### config.mk
export PLATFORM = ihp-sg13g2
export DESIGN_NAME = spi_txn_fsm
export DESIGN_NICKNAME = d
export VERILOG_FILES = /design/src/rtl/spi_txn_fsm_pkg.sv /design/src/rtl/spi_txn_fsm_bit_counter.sv /design/src/rtl/spi_txn_fsm.sv
export SDC_FILE = /design/constraint.sdc
export NUM_CORES = 1
export LEC_CHECK = 0
export BUFFER_PORTS_ARGS = -buffer_cell sg13g2_buf_2
export CORE_AREA = 25 25 88 91
export CTS_BUF_LIST = sg13g2_buf_16
export CTS_CLUSTER_SIZE = 6
export DETAILED_ROUTE_END_ITERATION = 7
export DIE_AREA = 0 0 113 116
export GPL_TIMING_DRIVEN = 0
export PLACE_DENSITY_LB_ADDON = 0.2
export SKIP_LAST_GASP = 1
export SYNTH_ARGS = -nofsm -noshare
export SYNTH_HDL_FRONTEND = slang
export SYNTH_SLANG_ARGS = --single-unit
### constraint.sdc
create_clock -name clk -period 1.4 [get_ports clk]
set_input_delay 0.28 -clock clk [delete_from_list [all_inputs] [get_ports clk]]
set_output_delay 0.28 -clock clk [all_outputs]
set_load 0.01 [all_outputs]
### src/rtl/spi_txn_fsm_pkg.sv
// ---------------------------------------------------------------------------
// spi_pkg
// Shared definitions for the SPI slave transaction controller:
//   - state_t  : transaction state encoding (4 bits)
//   - RW_READ / RW_WRITE : polarity of the R/W bit that follows the address
//   - max_int  : helper used to size the shared bit counter
// ---------------------------------------------------------------------------
package spi_pkg;

    typedef enum logic [3:0] {
        IDLE      = 4'd0,
        ADDR      = 4'd1,
        RW        = 4'd2,
        RD        = 4'd3,
        RD_INC    = 4'd4,
        RD_LOAD   = 4'd5,
        WR        = 4'd6,
        WR_COMMIT = 4'd7,
        DONE      = 4'd8
    } state_t;

    localparam logic RW_READ  = 1'b1;
    localparam logic RW_WRITE = 1'b0;

    function automatic int max_int(input int a, input int b);
        return (a > b) ? a : b;
    endfunction

endpackage

### src/rtl/spi_txn_fsm_bit_counter.sv
// ---------------------------------------------------------------------------
// spi_bit_counter
// Loadable bit counter with a terminal-count compare. The same counter is
// reused for the address phase and for every data word; the caller selects
// the terminal value for the current phase.
//
// Ports:
//   clk        in   system clock
//   reset_n    in   synchronous active-low reset (counter -> 0)
//   i_clr      in   synchronous clear to 0 (wins over i_inc)
//   i_inc      in   count one bit
//   i_term     in   terminal count for the current phase
//   o_cnt      out  current count
//   o_at_term  out  o_cnt equals i_term
// ---------------------------------------------------------------------------
module spi_bit_counter #(
    parameter int WIDTH = 3
) (
    input  logic             clk,
    input  logic             reset_n,
    input  logic             i_clr,
    input  logic             i_inc,
    input  logic [WIDTH-1:0] i_term,
    output logic [WIDTH-1:0] o_cnt,
    output logic             o_at_term
);

    logic [WIDTH-1:0] r_cnt;
    logic             w_at_term;

    assign w_at_term = (r_cnt == i_term);

    // The count never runs past the terminal value; the controller clears it
    // on the terminal edge, so holding here only matters for stray strobes.
    always_ff @(posedge clk) begin
        if (!reset_n || i_clr) begin
            r_cnt <= '0;
        end else if (i_inc && !w_at_term) begin
            r_cnt <= r_cnt + WIDTH'(1);
        end
    end

    assign o_cnt     = r_cnt;
    assign o_at_term = w_at_term;

endmodule

### src/rtl/spi_txn_fsm.sv
// ---------------------------------------------------------------------------
// spi_txn_fsm
// Sequences one SPI slave transaction: ADDR_W address bits, one R/W bit,
// then one data word (BURST=0) or consecutive words with address
// auto-increment while cs stays low (BURST=1). Sits between the SCLK edge
// detector / input conditioners and the address latch, shift register and
// data memory.
//
// Every output is a register that takes the value belonging to the state
// being entered, so a strobe is high for exactly the clock spent in the
// state that owns it (dm_we in WR_COMMIT, addr_inc in RD_INC/WR_COMMIT,
// sr_we in RD_LOAD and in the first RD clock after the R/W bit).
//
// Parameters:
//   ADDR_W  address bits per transaction (>=1)
//   DATA_W  bits per data word (>=2)
//   BURST   1 = auto-increment and continue words, 0 = single word
//
// Ports:
//   clk        in   system clock, all logic on posedge
//   reset_n    in   synchronous active-low reset
//   sclk_edge  in   one-clk strobe per conditioned SCLK rising edge
//   cs         in   chip select, active low (conditioned)
//   rw         in   R/W bit (shift register LSB), 1 = read
//   miso_buff  out  MISO tristate enable
//   addr_we    out  address latch write enable (level)
//   sr_we      out  shift register parallel load (1-clk pulse)
//   dm_we      out  data memory write (1-clk pulse)
//   addr_inc   out  address latch increment (1-clk pulse, BURST only)
//   busy       out  high whenever the state is not IDLE
//   abort      out  only with SPI_TXN_ABORT_FLAG_EN: cs rose mid-field
//
// Build option: define SPI_TXN_ABORT_FLAG_EN to add the abort output.
// ---------------------------------------------------------------------------
module spi_txn_fsm
    import spi_pkg::*;
#(
    parameter int ADDR_W = 7,
    parameter int DATA_W = 8,
    parameter bit BURST  = 1'b0
) (
    input  logic clk,
    input  logic reset_n,
    input  logic sclk_edge,
    input  logic cs,
    input  logic rw,
    output logic miso_buff,
    output logic addr_we,
    output logic sr_we,
    output logic dm_we,
    output logic addr_inc,
    output logic busy
`ifdef SPI_TXN_ABORT_FLAG_EN
    ,
    output logic abort
`endif
);

    localparam int CNT_W = $clog2(max_int(ADDR_W, DATA_W));
    localparam logic [CNT_W-1:0] ADDR_TC = CNT_W'(ADDR_W - 1);
    localparam logic [CNT_W-1:0] DATA_TC = CNT_W'(DATA_W - 1);

    state_t           r_state;
    logic             r_miso_buff;
    logic             r_addr_we;
    logic             r_sr_we;
    logic             r_dm_we;
    logic             r_addr_inc;
    logic             r_busy;

    logic             w_shift_phase;
    logic             w_cnt_clr;
    logic             w_cnt_inc;
    logic             w_at_term;
    logic [CNT_W-1:0] w_term;
    logic [CNT_W-1:0] w_cnt;

    // -----------------------------------------------------------------------
    // Bit counter control. Only ADDR, RD and WR count SCLK edges; the
    // counter is cleared on the terminal edge of each field, whenever cs is
    // high and while idle, and simply holds in the other states.
    // -----------------------------------------------------------------------
    always_comb begin
        w_shift_phase = (r_state == ADDR) || (r_state == RD) || (r_state == WR);
        w_term        = (r_state == ADDR) ? ADDR_TC : DATA_TC;
        w_cnt_clr     = 1'b0;
        w_cnt_inc     = 1'b0;
        if (cs || (r_state == IDLE)) begin
            w_cnt_clr = 1'b1;
        end else if (w_shift_phase && sclk_edge) begin
            if (w_at_term) begin
                w_cnt_clr = 1'b1;
            end else begin
                w_cnt_inc = 1'b1;
            end
        end
    end

    spi_bit_counter #(
        .WIDTH (CNT_W)
    ) u_bit_counter (
        .clk       (clk),
        .reset_n   (reset_n),
        .i_clr     (w_cnt_clr),
        .i_inc     (w_cnt_inc),
        .i_term    (w_term),
        .o_cnt     (w_cnt),
        .o_at_term (w_at_term)
    );

`ifdef SPI_TXN_ABORT_FLAG_EN
    logic r_abort;
    logic w_abort_cond;

    // A cs rise counts as an abort when a field is part-way shifted in, or
    // when the address is complete but the R/W bit has not arrived yet.
    assign w_abort_cond = (r_state == RW) || (w_shift_phase && (w_cnt != '0));
`else
    // The count value itself is only observed by the abort flag.
    logic w_unused_cnt;
    assign w_unused_cnt = |w_cnt;
`endif

    // -----------------------------------------------------------------------
    // Transaction state machine. cs high returns to IDLE from any state and
    // drops every output; a part-shifted write word is thereby discarded
    // before WR_COMMIT can raise dm_we.
    // -----------------------------------------------------------------------
    always_ff @(posedge clk) begin
        if (!reset_n) begin
            r_state     <= IDLE;
            r_miso_buff <= 1'b0;
            r_addr_we   <= 1'b0;
            r_sr_we     <= 1'b0;
            r_dm_we     <= 1'b0;
            r_addr_inc  <= 1'b0;
            r_busy      <= 1'b0;
`ifdef SPI_TXN_ABORT_FLAG_EN
            r_abort     <= 1'b0;
`endif
        end else if (cs) begin
            r_state     <= IDLE;
            r_miso_buff <= 1'b0;
            r_addr_we   <= 1'b0;
            r_sr_we     <= 1'b0;
            r_dm_we     <= 1'b0;
            r_addr_inc  <= 1'b0;
            r_busy      <= 1'b0;
`ifdef SPI_TXN_ABORT_FLAG_EN
            if (w_abort_cond) begin
                r_abort <= 1'b1;
            end
`endif
        end else begin
            // Strobes default low so each lasts exactly one clock.
            r_sr_we    <= 1'b0;
            r_dm_we    <= 1'b0;
            r_addr_inc <= 1'b0;
            r_busy     <= 1'b1;

            case (r_state)
                IDLE: begin
                    r_state   <= ADDR;
                    r_addr_we <= 1'b1;
`ifdef SPI_TXN_ABORT_FLAG_EN
                    r_abort   <= 1'b0;
`endif
                end

                ADDR: begin
                    if (sclk_edge && w_at_term) begin
                        r_addr_we <= 1'b0;
                        r_state   <= RW;
                    end
                end

                RW: begin
                    if (sclk_edge) begin
                        if (rw == RW_READ) begin
                            r_sr_we     <= 1'b1;
                            r_miso_buff <= 1'b1;
                            r_state     <= RD;
                        end else begin
                            r_state     <= WR;
                        end
                    end
                end

                RD: begin
                    if (sclk_edge && w_at_term) begin
                        if (BURST) begin
                            r_addr_inc  <= 1'b1;
                            r_state     <= RD_INC;
                        end else begin
                            r_miso_buff <= 1'b0;
                            r_state     <= DONE;
                        end
                    end
                end

                // Address bumps first, then the shift register loads the
                // word from the new address one clock later.
                RD_INC: begin
                    r_sr_we <= 1'b1;
                    r_state <= RD_LOAD;
                end

                RD_LOAD: begin
                    r_state <= RD;
                end

                // dm_we and addr_inc share the WR_COMMIT clock: the memory
                // captures the old address on the same edge that increments it.
                WR: begin
                    if (sclk_edge && w_at_term) begin
                        r_dm_we    <= 1'b1;
                        r_addr_inc <= BURST;
                        r_state    <= WR_COMMIT;
                    end
                end

                WR_COMMIT: begin
                    r_state <= BURST ? WR : DONE;
                end

                DONE: begin
                    r_state <= DONE;
                end

                default: begin
                    r_state <= IDLE;
                end
            endcase
        end
    end

    assign miso_buff = r_miso_buff;
    assign addr_we   = r_addr_we;
    assign sr_we     = r_sr_we;
    assign dm_we     = r_dm_we;
    assign addr_inc  = r_addr_inc;
    assign busy      = r_busy;
`ifdef SPI_TXN_ABORT_FLAG_EN
    assign abort     = r_abort;
`endif

endmodule

==> summary.txt, run 1 <==
Detail Placement HPWL = 2.25 mm
DRC viols = 0
CTS max path bufs = 2
CTS tree = done
Pleak = 145 nW
WS Path Type = reg2reg
Post-DRT Antenna Nets = 0
worst slew pin tran = 261 ps
crit start category = flip-flop
pre-CTS WS = 188 ps
clk root buf = buf_16
outcome = finished clean
fmax = 810 MHz
power per cell area = 534 nW/um^2
DR pass1 iterations = 4
critical-path maximum fanout = 8
largest net degree at the start of global routing = 9
ANT cells = 0
slack of the critical path = 165 ps
first-pass GRT wire length = 4.75 mm
Routed wire per std cell = 22.7 microns
initial antenna violation count = 0
Yosys cell types = 25
Synth Flop Type = dfrbpq_1
initial detailed-routing violation count = 74
worst min-delay path category = reg2reg
Ports = 11
cell count of the worst reg-to-reg path = 5
VDD IR max = 19400 uV
Resized Gates After CTS = 0
vias in the first global route = 821
flops & latches, synth = 12
WL final = 2.95 mm
die height = 116 microns
Synth Instances = 104
Post-CTS Setup Repair Bufs = 0
clock latency on the worst-skew pair = 120 ps
fin nets = 137
tapcell count = 0
total gr overflow = 0
Seq/Total Area, Yosys = 0.403
fraction of layout cells with a size suffix above 1 = 0.108
Setup violations, final = 0
Tcrit/Tclk final = 0.882
Req. time, crit path = 1380 ps
count of input and output buffers = 9
max-fanout violation count = 0
initial core utilization = 0.364
CP endpoint kind = flip-flop
Synth Cell Area = 1460 sq um
Vias per Instance = 6.47
via count = 841
crit path DAT = 1210 ps
routability congestion estimate = 0.486
Core Rows = 17
Clock Sinks = 12
Worst Skew = 0.530 ps
Synth warnings = 1
most frequent cells in the layout = 12 x dfrbpq_1, 12 x tiehi, 10 x buf_2, 8 x nor2_1, 8 x a21oi_1
Setup TNS = 0 ps
RSZ-0062 raised after global routing = no
Mean Syn Cell Area = 14.0 sq um
hold buffer count at cts = 0
Max-Slew Margin vs Limit = 0.896
Max-cap violations = 0
TritonCTS buffer count = 3
final hold violations = 0
Clock transition at path regs = 20 ps
Final Max Tran Viols = 0
fill count = 257
Area Overhead vs Synth = 21.9%
GRT Overall Usage = 0.0324
die span in x = 113 microns
core footprint = 4010 sq um
hold path cells = 2
H-tree lvl count = 1
Die Footprint = 13100 sq um
minimum clock period = 1240 ps
## stage by stage
| step | cells | utilization | hold WS, ps | cell area, sq um | total power, mW |
|---|---|---|---|---|---|
| after floorplan | 115 | - | 304 | 1540 | 0.518 |
| after global placement | 124 | 0.405 | 293 | 1620 | 0.538 |
| after detailed placement | 127 | 0.410 | 297 | 1640 | 0.539 |
| after CTS | 130 | 0.444 | 304 | 1780 | 0.957 |
| after global routing | 130 | 0.444 | 327 | 1780 | 0.982 |
| final | 130 | 0.444 | 300 | 1780 | 0.950 |
## cells in the mapped netlist, drive strengths merged (2+ instances only)
cell	number	area, sq um
nand2b	7	63.5
inv	6	32.7
a22oi	5	54.2
nand3b	2	25.4
nor4	6	65.3
nor2b	4	36.3
a21oi	8	72.6
nor2	8	58.1
nand2	6	43.5
or3	2	25.4
nor3	4	36.3
a221oi	4	58.1
buf	5	45.4
dfrbpq	12	588
nand4	3	32.7
nand3	5	45.4
or4	2	29.0
and2	3	27.2
and4	3	43.5
o21ai	6	54.4
## routing by layer
layer	global-route usage	vias up	wire length, microns
Metal3	0.0454	52	1170
Metal1	-	430	-
Metal2	0.0833	359	1460
Metal4	0.00527	0	320
Metal5	0	-	0
## cell type report
| type | count | area [sq um] | area share |
|---|---|---|---|
| tie | 13 | 94.3 | 0.0530 |
| sequential | 12 | 588 | 0.330 |
| buffer | 5 | 45.4 | 0.0255 |
| clock buffer | 3 | 136 | 0.0765 |
| inverter | 6 | 32.7 | 0.0183 |
| multi-input combinational | 79 | 780 | 0.438 |
| timing repair buffer | 12 | 103 | 0.0581 |
## final timing paths
path | startpoint | endpoint | slack (ps)
setup reg to reg | r_state[3]$_SDFFE_PP0P_ | u_bit_counter.o_cnt[0]$_SDFFE_PP0P_ | 160
setup / recovery | r_state[3]$_SDFFE_PP0P_ | u_bit_counter.o_cnt[0]$_SDFFE_PP0P_ | 160
hold reg to reg | miso_buff$_SDFFE_PP0P_ | miso_buff$_SDFFE_PP0P_ | 300
hold / removal | miso_buff$_SDFFE_PP0P_ | miso_buff$_SDFFE_PP0P_ | 300
## critical path: stages, from the launching register on
cell and delay (ps):
dfrbpq_1 240, or3_1 180, buf_4 100, o21ai_1 230, nand2_1 160, a221oi_1 180
## flip-flops by register name, summed over array words and instances (netlist names)
register and flops:
miso_buff 1, dm_we 1, busy 1, addr_we 1, r_state 4, u_bit_counter.o_cnt 3, sr_we 1
## power by group
part	internal, mW	switching (mW)
Clock	0.312	0.0999
Combinational	0.0205	0.0422
Sequential	0.472	0.00286
Total	0.804	0.145
## kinds of logic after synthesis
group	synth area share
simple gates	0.370
compound gates	0.164
flops	0.403
buf+inv	0.0534
other cells	0.00994
Power figures use the tool's default switching activity.
==> run 2, diff against run 1 <==
Settings changed: GPL_ROUTABILITY_DRIVEN set to 0.
Clock period 1.4 ns to 1.15 ns, I/O delays scaled along.
==> summary.txt, run 2 (synthesis gave the netlist of run 1 again) <==
VDD IR max = 1760 uV
Worst Skew = 0.383 ps
final cell count without fillers = 145
die height = 116 microns
Final Max Tran Viols = 0
Area Overhead vs Synth = 33.4%
DRC viols = 0
Max-Slew Margin vs Limit = 0.882
RSZ-0062 raised after global routing = yes
core footprint = 4010 sq um
initial detailed-routing violation count = 65
initial core utilization = 0.364
Ports = 11
commonest non-fill, non-tap cell in the layout = buf_1
Largest register FFs = 4
die span in x = 113 microns
worst slew pin tran = 296 ps
CP endpoint kind = flip-flop
worst min-delay path category = reg2reg
outcome = finished clean
first-pass GRT wire length = 4.85 mm
Routed wire per std cell = 22.8 microns
power per cell area = 602 nW/um^2
hold path cells = 2
via count = 912
initial antenna violation count = 0
Final Util = 0.486
WS Path Type = reg2reg
tapcell count = 0
placed insts = 127
CTS max path bufs = 2
count of input and output buffers = 9
Post-DRT Antenna Nets = 0
power consumption = 1.17 mW
fraction of layout cells with a size suffix above 1 = 0.186
crit path DAT = 1140 ps
CTS tree = done
ANT cells = 0
flop2flop setup slack = 9 ps
Die Footprint = 13100 sq um
largest net degree at the start of global routing = 9
Setup violations, final = 0
critical-path maximum fanout = 6
clock latency on the worst-skew pair = 120 ps
hold buffer count at cts = 0
total gr overflow = 0
Clock Sinks = 12
Pleak = 139 nW
minimum clock period = 1140 ps
Req. time, crit path = 1150 ps
Detail Placement HPWL = 2.25 mm
vias in the first global route = 845
Max-cap violations = 0
Vias per Instance = 6.29
DR pass1 iterations = 4
Setup TNS = 0 ps
max-fanout violation count = 0
GRT Overall Usage = 0.0329
most frequent cells in the layout = 17 x buf_1, 13 x buf_2, 12 x tiehi, 9 x dfrbpq_1
WL final = 3.31 mm
Reg with most FFs = r_state
clk root buf = buf_16
fin nets = 152
TritonCTS buffer count = 3
crit start category = flip-flop
Core Rows = 17
Clock transition at path regs = 20 ps
Tcrit/Tclk final = 0.992
H-tree lvl count = 1
fmax = 876 MHz
final hold violations = 0
cell count of the worst reg-to-reg path = 5
## run 2: cell types whose count changed in the layout (fill, tap and decap cells not counted), sizes merged
cell	previous run	this run
buf	20	35
## run 2: final cells by class
type                    instances  area [sq um]
multi-input cells              79           813
repair buffers                 27           223
inverters                       6          32.7
flip-flops and latches         12           593
plain buffers                   5          56.2
fillers                       237          2060
clock buffers                   3           136
tie cells                      13          94.3
## run 2: critical path, cell delays in order (launching register included)
cell and delay (ps):
dfrbpq_2 190, or3_1 170, buf_8 90, or4_1 250, a221oi_1 190, or3_1 130
## run 2: repair_timing
| action | in CTS | in global routing |
|---|---|---|
| gates resized for setup | 6 | 8 |
| endpoints found under the hold margin | 0 | 0 |
| setup buffers | 1 | 14 |
| endpoints found under the setup margin | 9 | 9 |
| pin swaps | 2 | 7 |
## run 2: where the power goes
| group | total, mW | switching, mW | internal (mW) |
|---|---|---|---|
| combinational | 0.0895 | 0.0564 | 0.0331 |
| clock | 0.504 | 0.125 | 0.379 |
| sequential | 0.580 | 0.00414 | 0.576 |
| total | 1.17 | 0.185 | 0.988 |
## run 2: per-layer routing
| metal | GRT usage | routed length, microns | part of all wire |
|---|---|---|---|
| Metal5 | 0 | 0 | 0 |
| Metal4 | 0.0102 | 326 | 0.098 |
| Metal3 | 0.0442 | 1250 | 0.38 |
| Metal2 | 0.0819 | 1730 | 0.52 |
## run 2: worst paths after layout
check	start	endpoint
worst max-delay path	r_state[2]$_SDFFE_PP0P_	r_state[1]$_SDFFE_PP0P_
worst min register to register	miso_buff$_SDFFE_PP0P_	miso_buff$_SDFFE_PP0P_
worst max register to register	r_state[2]$_SDFFE_PP0P_	r_state[1]$_SDFFE_PP0P_
worst min-delay path	miso_buff$_SDFFE_PP0P_	miso_buff$_SDFFE_PP0P_
## run 2: stage by stage
stage                     instance area, sq um  hold slack, ps  worst slack, ps
after floorplan                           1540             304              102
after global placement                    1620             293            -81.7
after detailed placement                  1640             297            -62.1
after CTS                                 1820             298             3.17
after global routing                      1950             320            -44.9
final                                     1950             300             9.00
==> run 3, diff against run 2 <==
Settings changed: REMOVE_ABC_BUFFERS set to 1.
==> summary.txt, run 3 (synthesis gave the netlist of run 1 again) <==
outcome = finished with violations
failing checks = negative setup slack
max-fanout violation count = 0
TritonCTS buffer count = 3
crit-path cells = buf_8, or3_2, or4_1, buf_2, a21oi_2, nor4_2
critical-path maximum fanout = 5
Reg with most FFs = r_state
Max stage delay on crit path = 280 ps
net switching power = 181 uW
initial core utilization = 0.364
Max-cap violations = 0
RSZ-0062 raised after global routing = yes
Pleak = 136 nW
switching share of power = 0.155
DR pass1 iterations = 4
Final Max Tran Viols = 0
VDD IR max = 3920 uV
CTS max path bufs = 2
minimum clock period = 1150 ps
Setup violations, final = 1
GRT Overall Usage = 0.0344
Core Rows = 17
Max-Slew Margin vs Limit = 0.902
Comb pwr share = 0.074
Detail Placement HPWL = 2.27 mm
power per cell area = 587 nW/um^2
Metal4 Wirelength = 162 microns
ANT cells = 0
Metal2 Wirelength = 1.74 mm
clk root buf = buf_16
Buf/Inv on CP = 2
Clock transition at path regs = 20 ps
Vias per Instance = 6.34
vias in the first global route = 856
Post-DRT Antenna Nets = 0
final cell count without fillers = 143
Ports = 11
core footprint = 4010 sq um
CP endpoint kind = flip-flop
count of input and output buffers = 9
H-tree lvl count = 1
first-pass GRT wire length = 5.08 mm
Tcrit/Tclk final = 1.00
WL final = 3.30 mm
Crit-path slowest cell = or4_1
tapcell count = 0
Die Footprint = 13100 sq um
pre-CTS WS = -250 ps
most frequent cells in the layout = 14 x buf_1, 13 x buf_2, 12 x tiehi, 8 x dfrbpq_1
fraction of layout cells with a size suffix above 1 = 0.238
fmax = 869 MHz
worst slew pin tran = 247 ps
commonest non-fill, non-tap cell in the layout = buf_1
largest net degree at the start of global routing = 9
crit path DAT = 1140 ps
Clk pwr share = 0.428
Internal = 988 uW
DRC viols = 0
initial detailed-routing violation count = 129
CTS tree = done
Metal3 routed WL = 1.39 mm
initial antenna violation count = 0
worst min-delay path category = reg2reg
fin nets = 150
slack of the critical path = -0.725 ps
Worst Skew = 0.625 ps
placed insts = 125
die span in x = 113 microns
Req. time, crit path = 1140 ps
sequential power share = 0.498
Routed wire per std cell = 23.0 microns
die height = 116 microns
Clock Sinks = 12
final hold violations = 0
Crit path max-delay family = simple AND/OR/NAND/NOR gates
clock latency on the worst-skew pair = 120 ps
power consumption = 1.17 mW
crit start category = flip-flop
via count = 906
Largest register FFs = 4
Final Util = 0.497
Area Overhead vs Synth = 36.4%
total gr overflow = 0
hold buffer count at cts = 0
worst hold slack = 304 ps
WS Path Type = reg2reg
run 3: changes by cell type in the layout (fill, tap and decap cells not counted):
cell / previous run / this run
inv_1: 6 / 5
nor3_2: 2 / 1
nor4_1: 6 / 2
buf_8: 1 / 2
buf_1: 17 / 14
nor3_1: 2 / 3
inv_2: 0 / 1
or3_2: 0 / 1
nor4_2: 0 / 4
or3_1: 2 / 1
dfrbpq_1: 9 / 8
dfrbpq_2: 3 / 4
run 3: layout make-up:
class                      instances  area (sq um)
inverter                           6          34.5
clock buffer                       3           136
sequential                        12           595
fill                             239          2020
multi-input combinational         79           851
timing repair buffer              30           281
tie                               13          94.3
run 3: repair_timing:
item                       CTS  global route
gates resized for setup     10            17
pin swaps                    6             8
setup endpoints to repair   10            10
setup buffers                8             9
run 3: tightest hold or removal path: stages (launching register included):
cell and delay, ps:
dfrbpq_1 170, inv_1 30, a221oi_1 60
run 3: path summary, 6_finish.rpt:
path	depth (start not counted)	to	slack [ps]	from
worst max-delay path	6	u_bit_counter.o_cnt[1]$_SDFFE_PP0P_	-0.7	r_state[1]$_SDFFE_PP0P_
worst min-delay path	2	miso_buff$_SDFFE_PP0P_	300	miso_buff$_SDFFE_PP0P_
worst max register to register	6	u_bit_counter.o_cnt[1]$_SDFFE_PP0P_	-0.7	r_state[1]$_SDFFE_PP0P_
worst min register to register	2	miso_buff$_SDFFE_PP0P_	300	miso_buff$_SDFFE_PP0P_
run 3: per-stage QoR:
stage               setup TNS [ps]  area (sq um)
global placement             -1170          1580
CTS                              0          1850
floorplan                        0          1500
global route                  -168          1990
detailed placement           -2080          1620
finish                      -0.725          1990
run 3: power by group through the flow:
stage	logic, mW	registers, mW	clock network (mW)
2_1_floorplan	0.0422	0.586	0
4_1_cts	0.0758	0.580	0.513
6_report	0.0866	0.582	0.501
5_1_grt	0.0943	0.583	0.527
3_3_place_gp	0.0644	0.588	0
3_5_place_dp	0.0749	0.581	0
run 3: per-layer routing:
| layer | up-vias | track usage | share of wire |
|---|---|---|---|
| Metal1 | 458 | - | - |
| Metal2 | 415 | 0.0907 | 0.53 |
| Metal3 | 33 | 0.0507 | 0.42 |
| Metal4 | 0 | 0 | 0.049 |
| Metal5 | - | 0 | 0 |
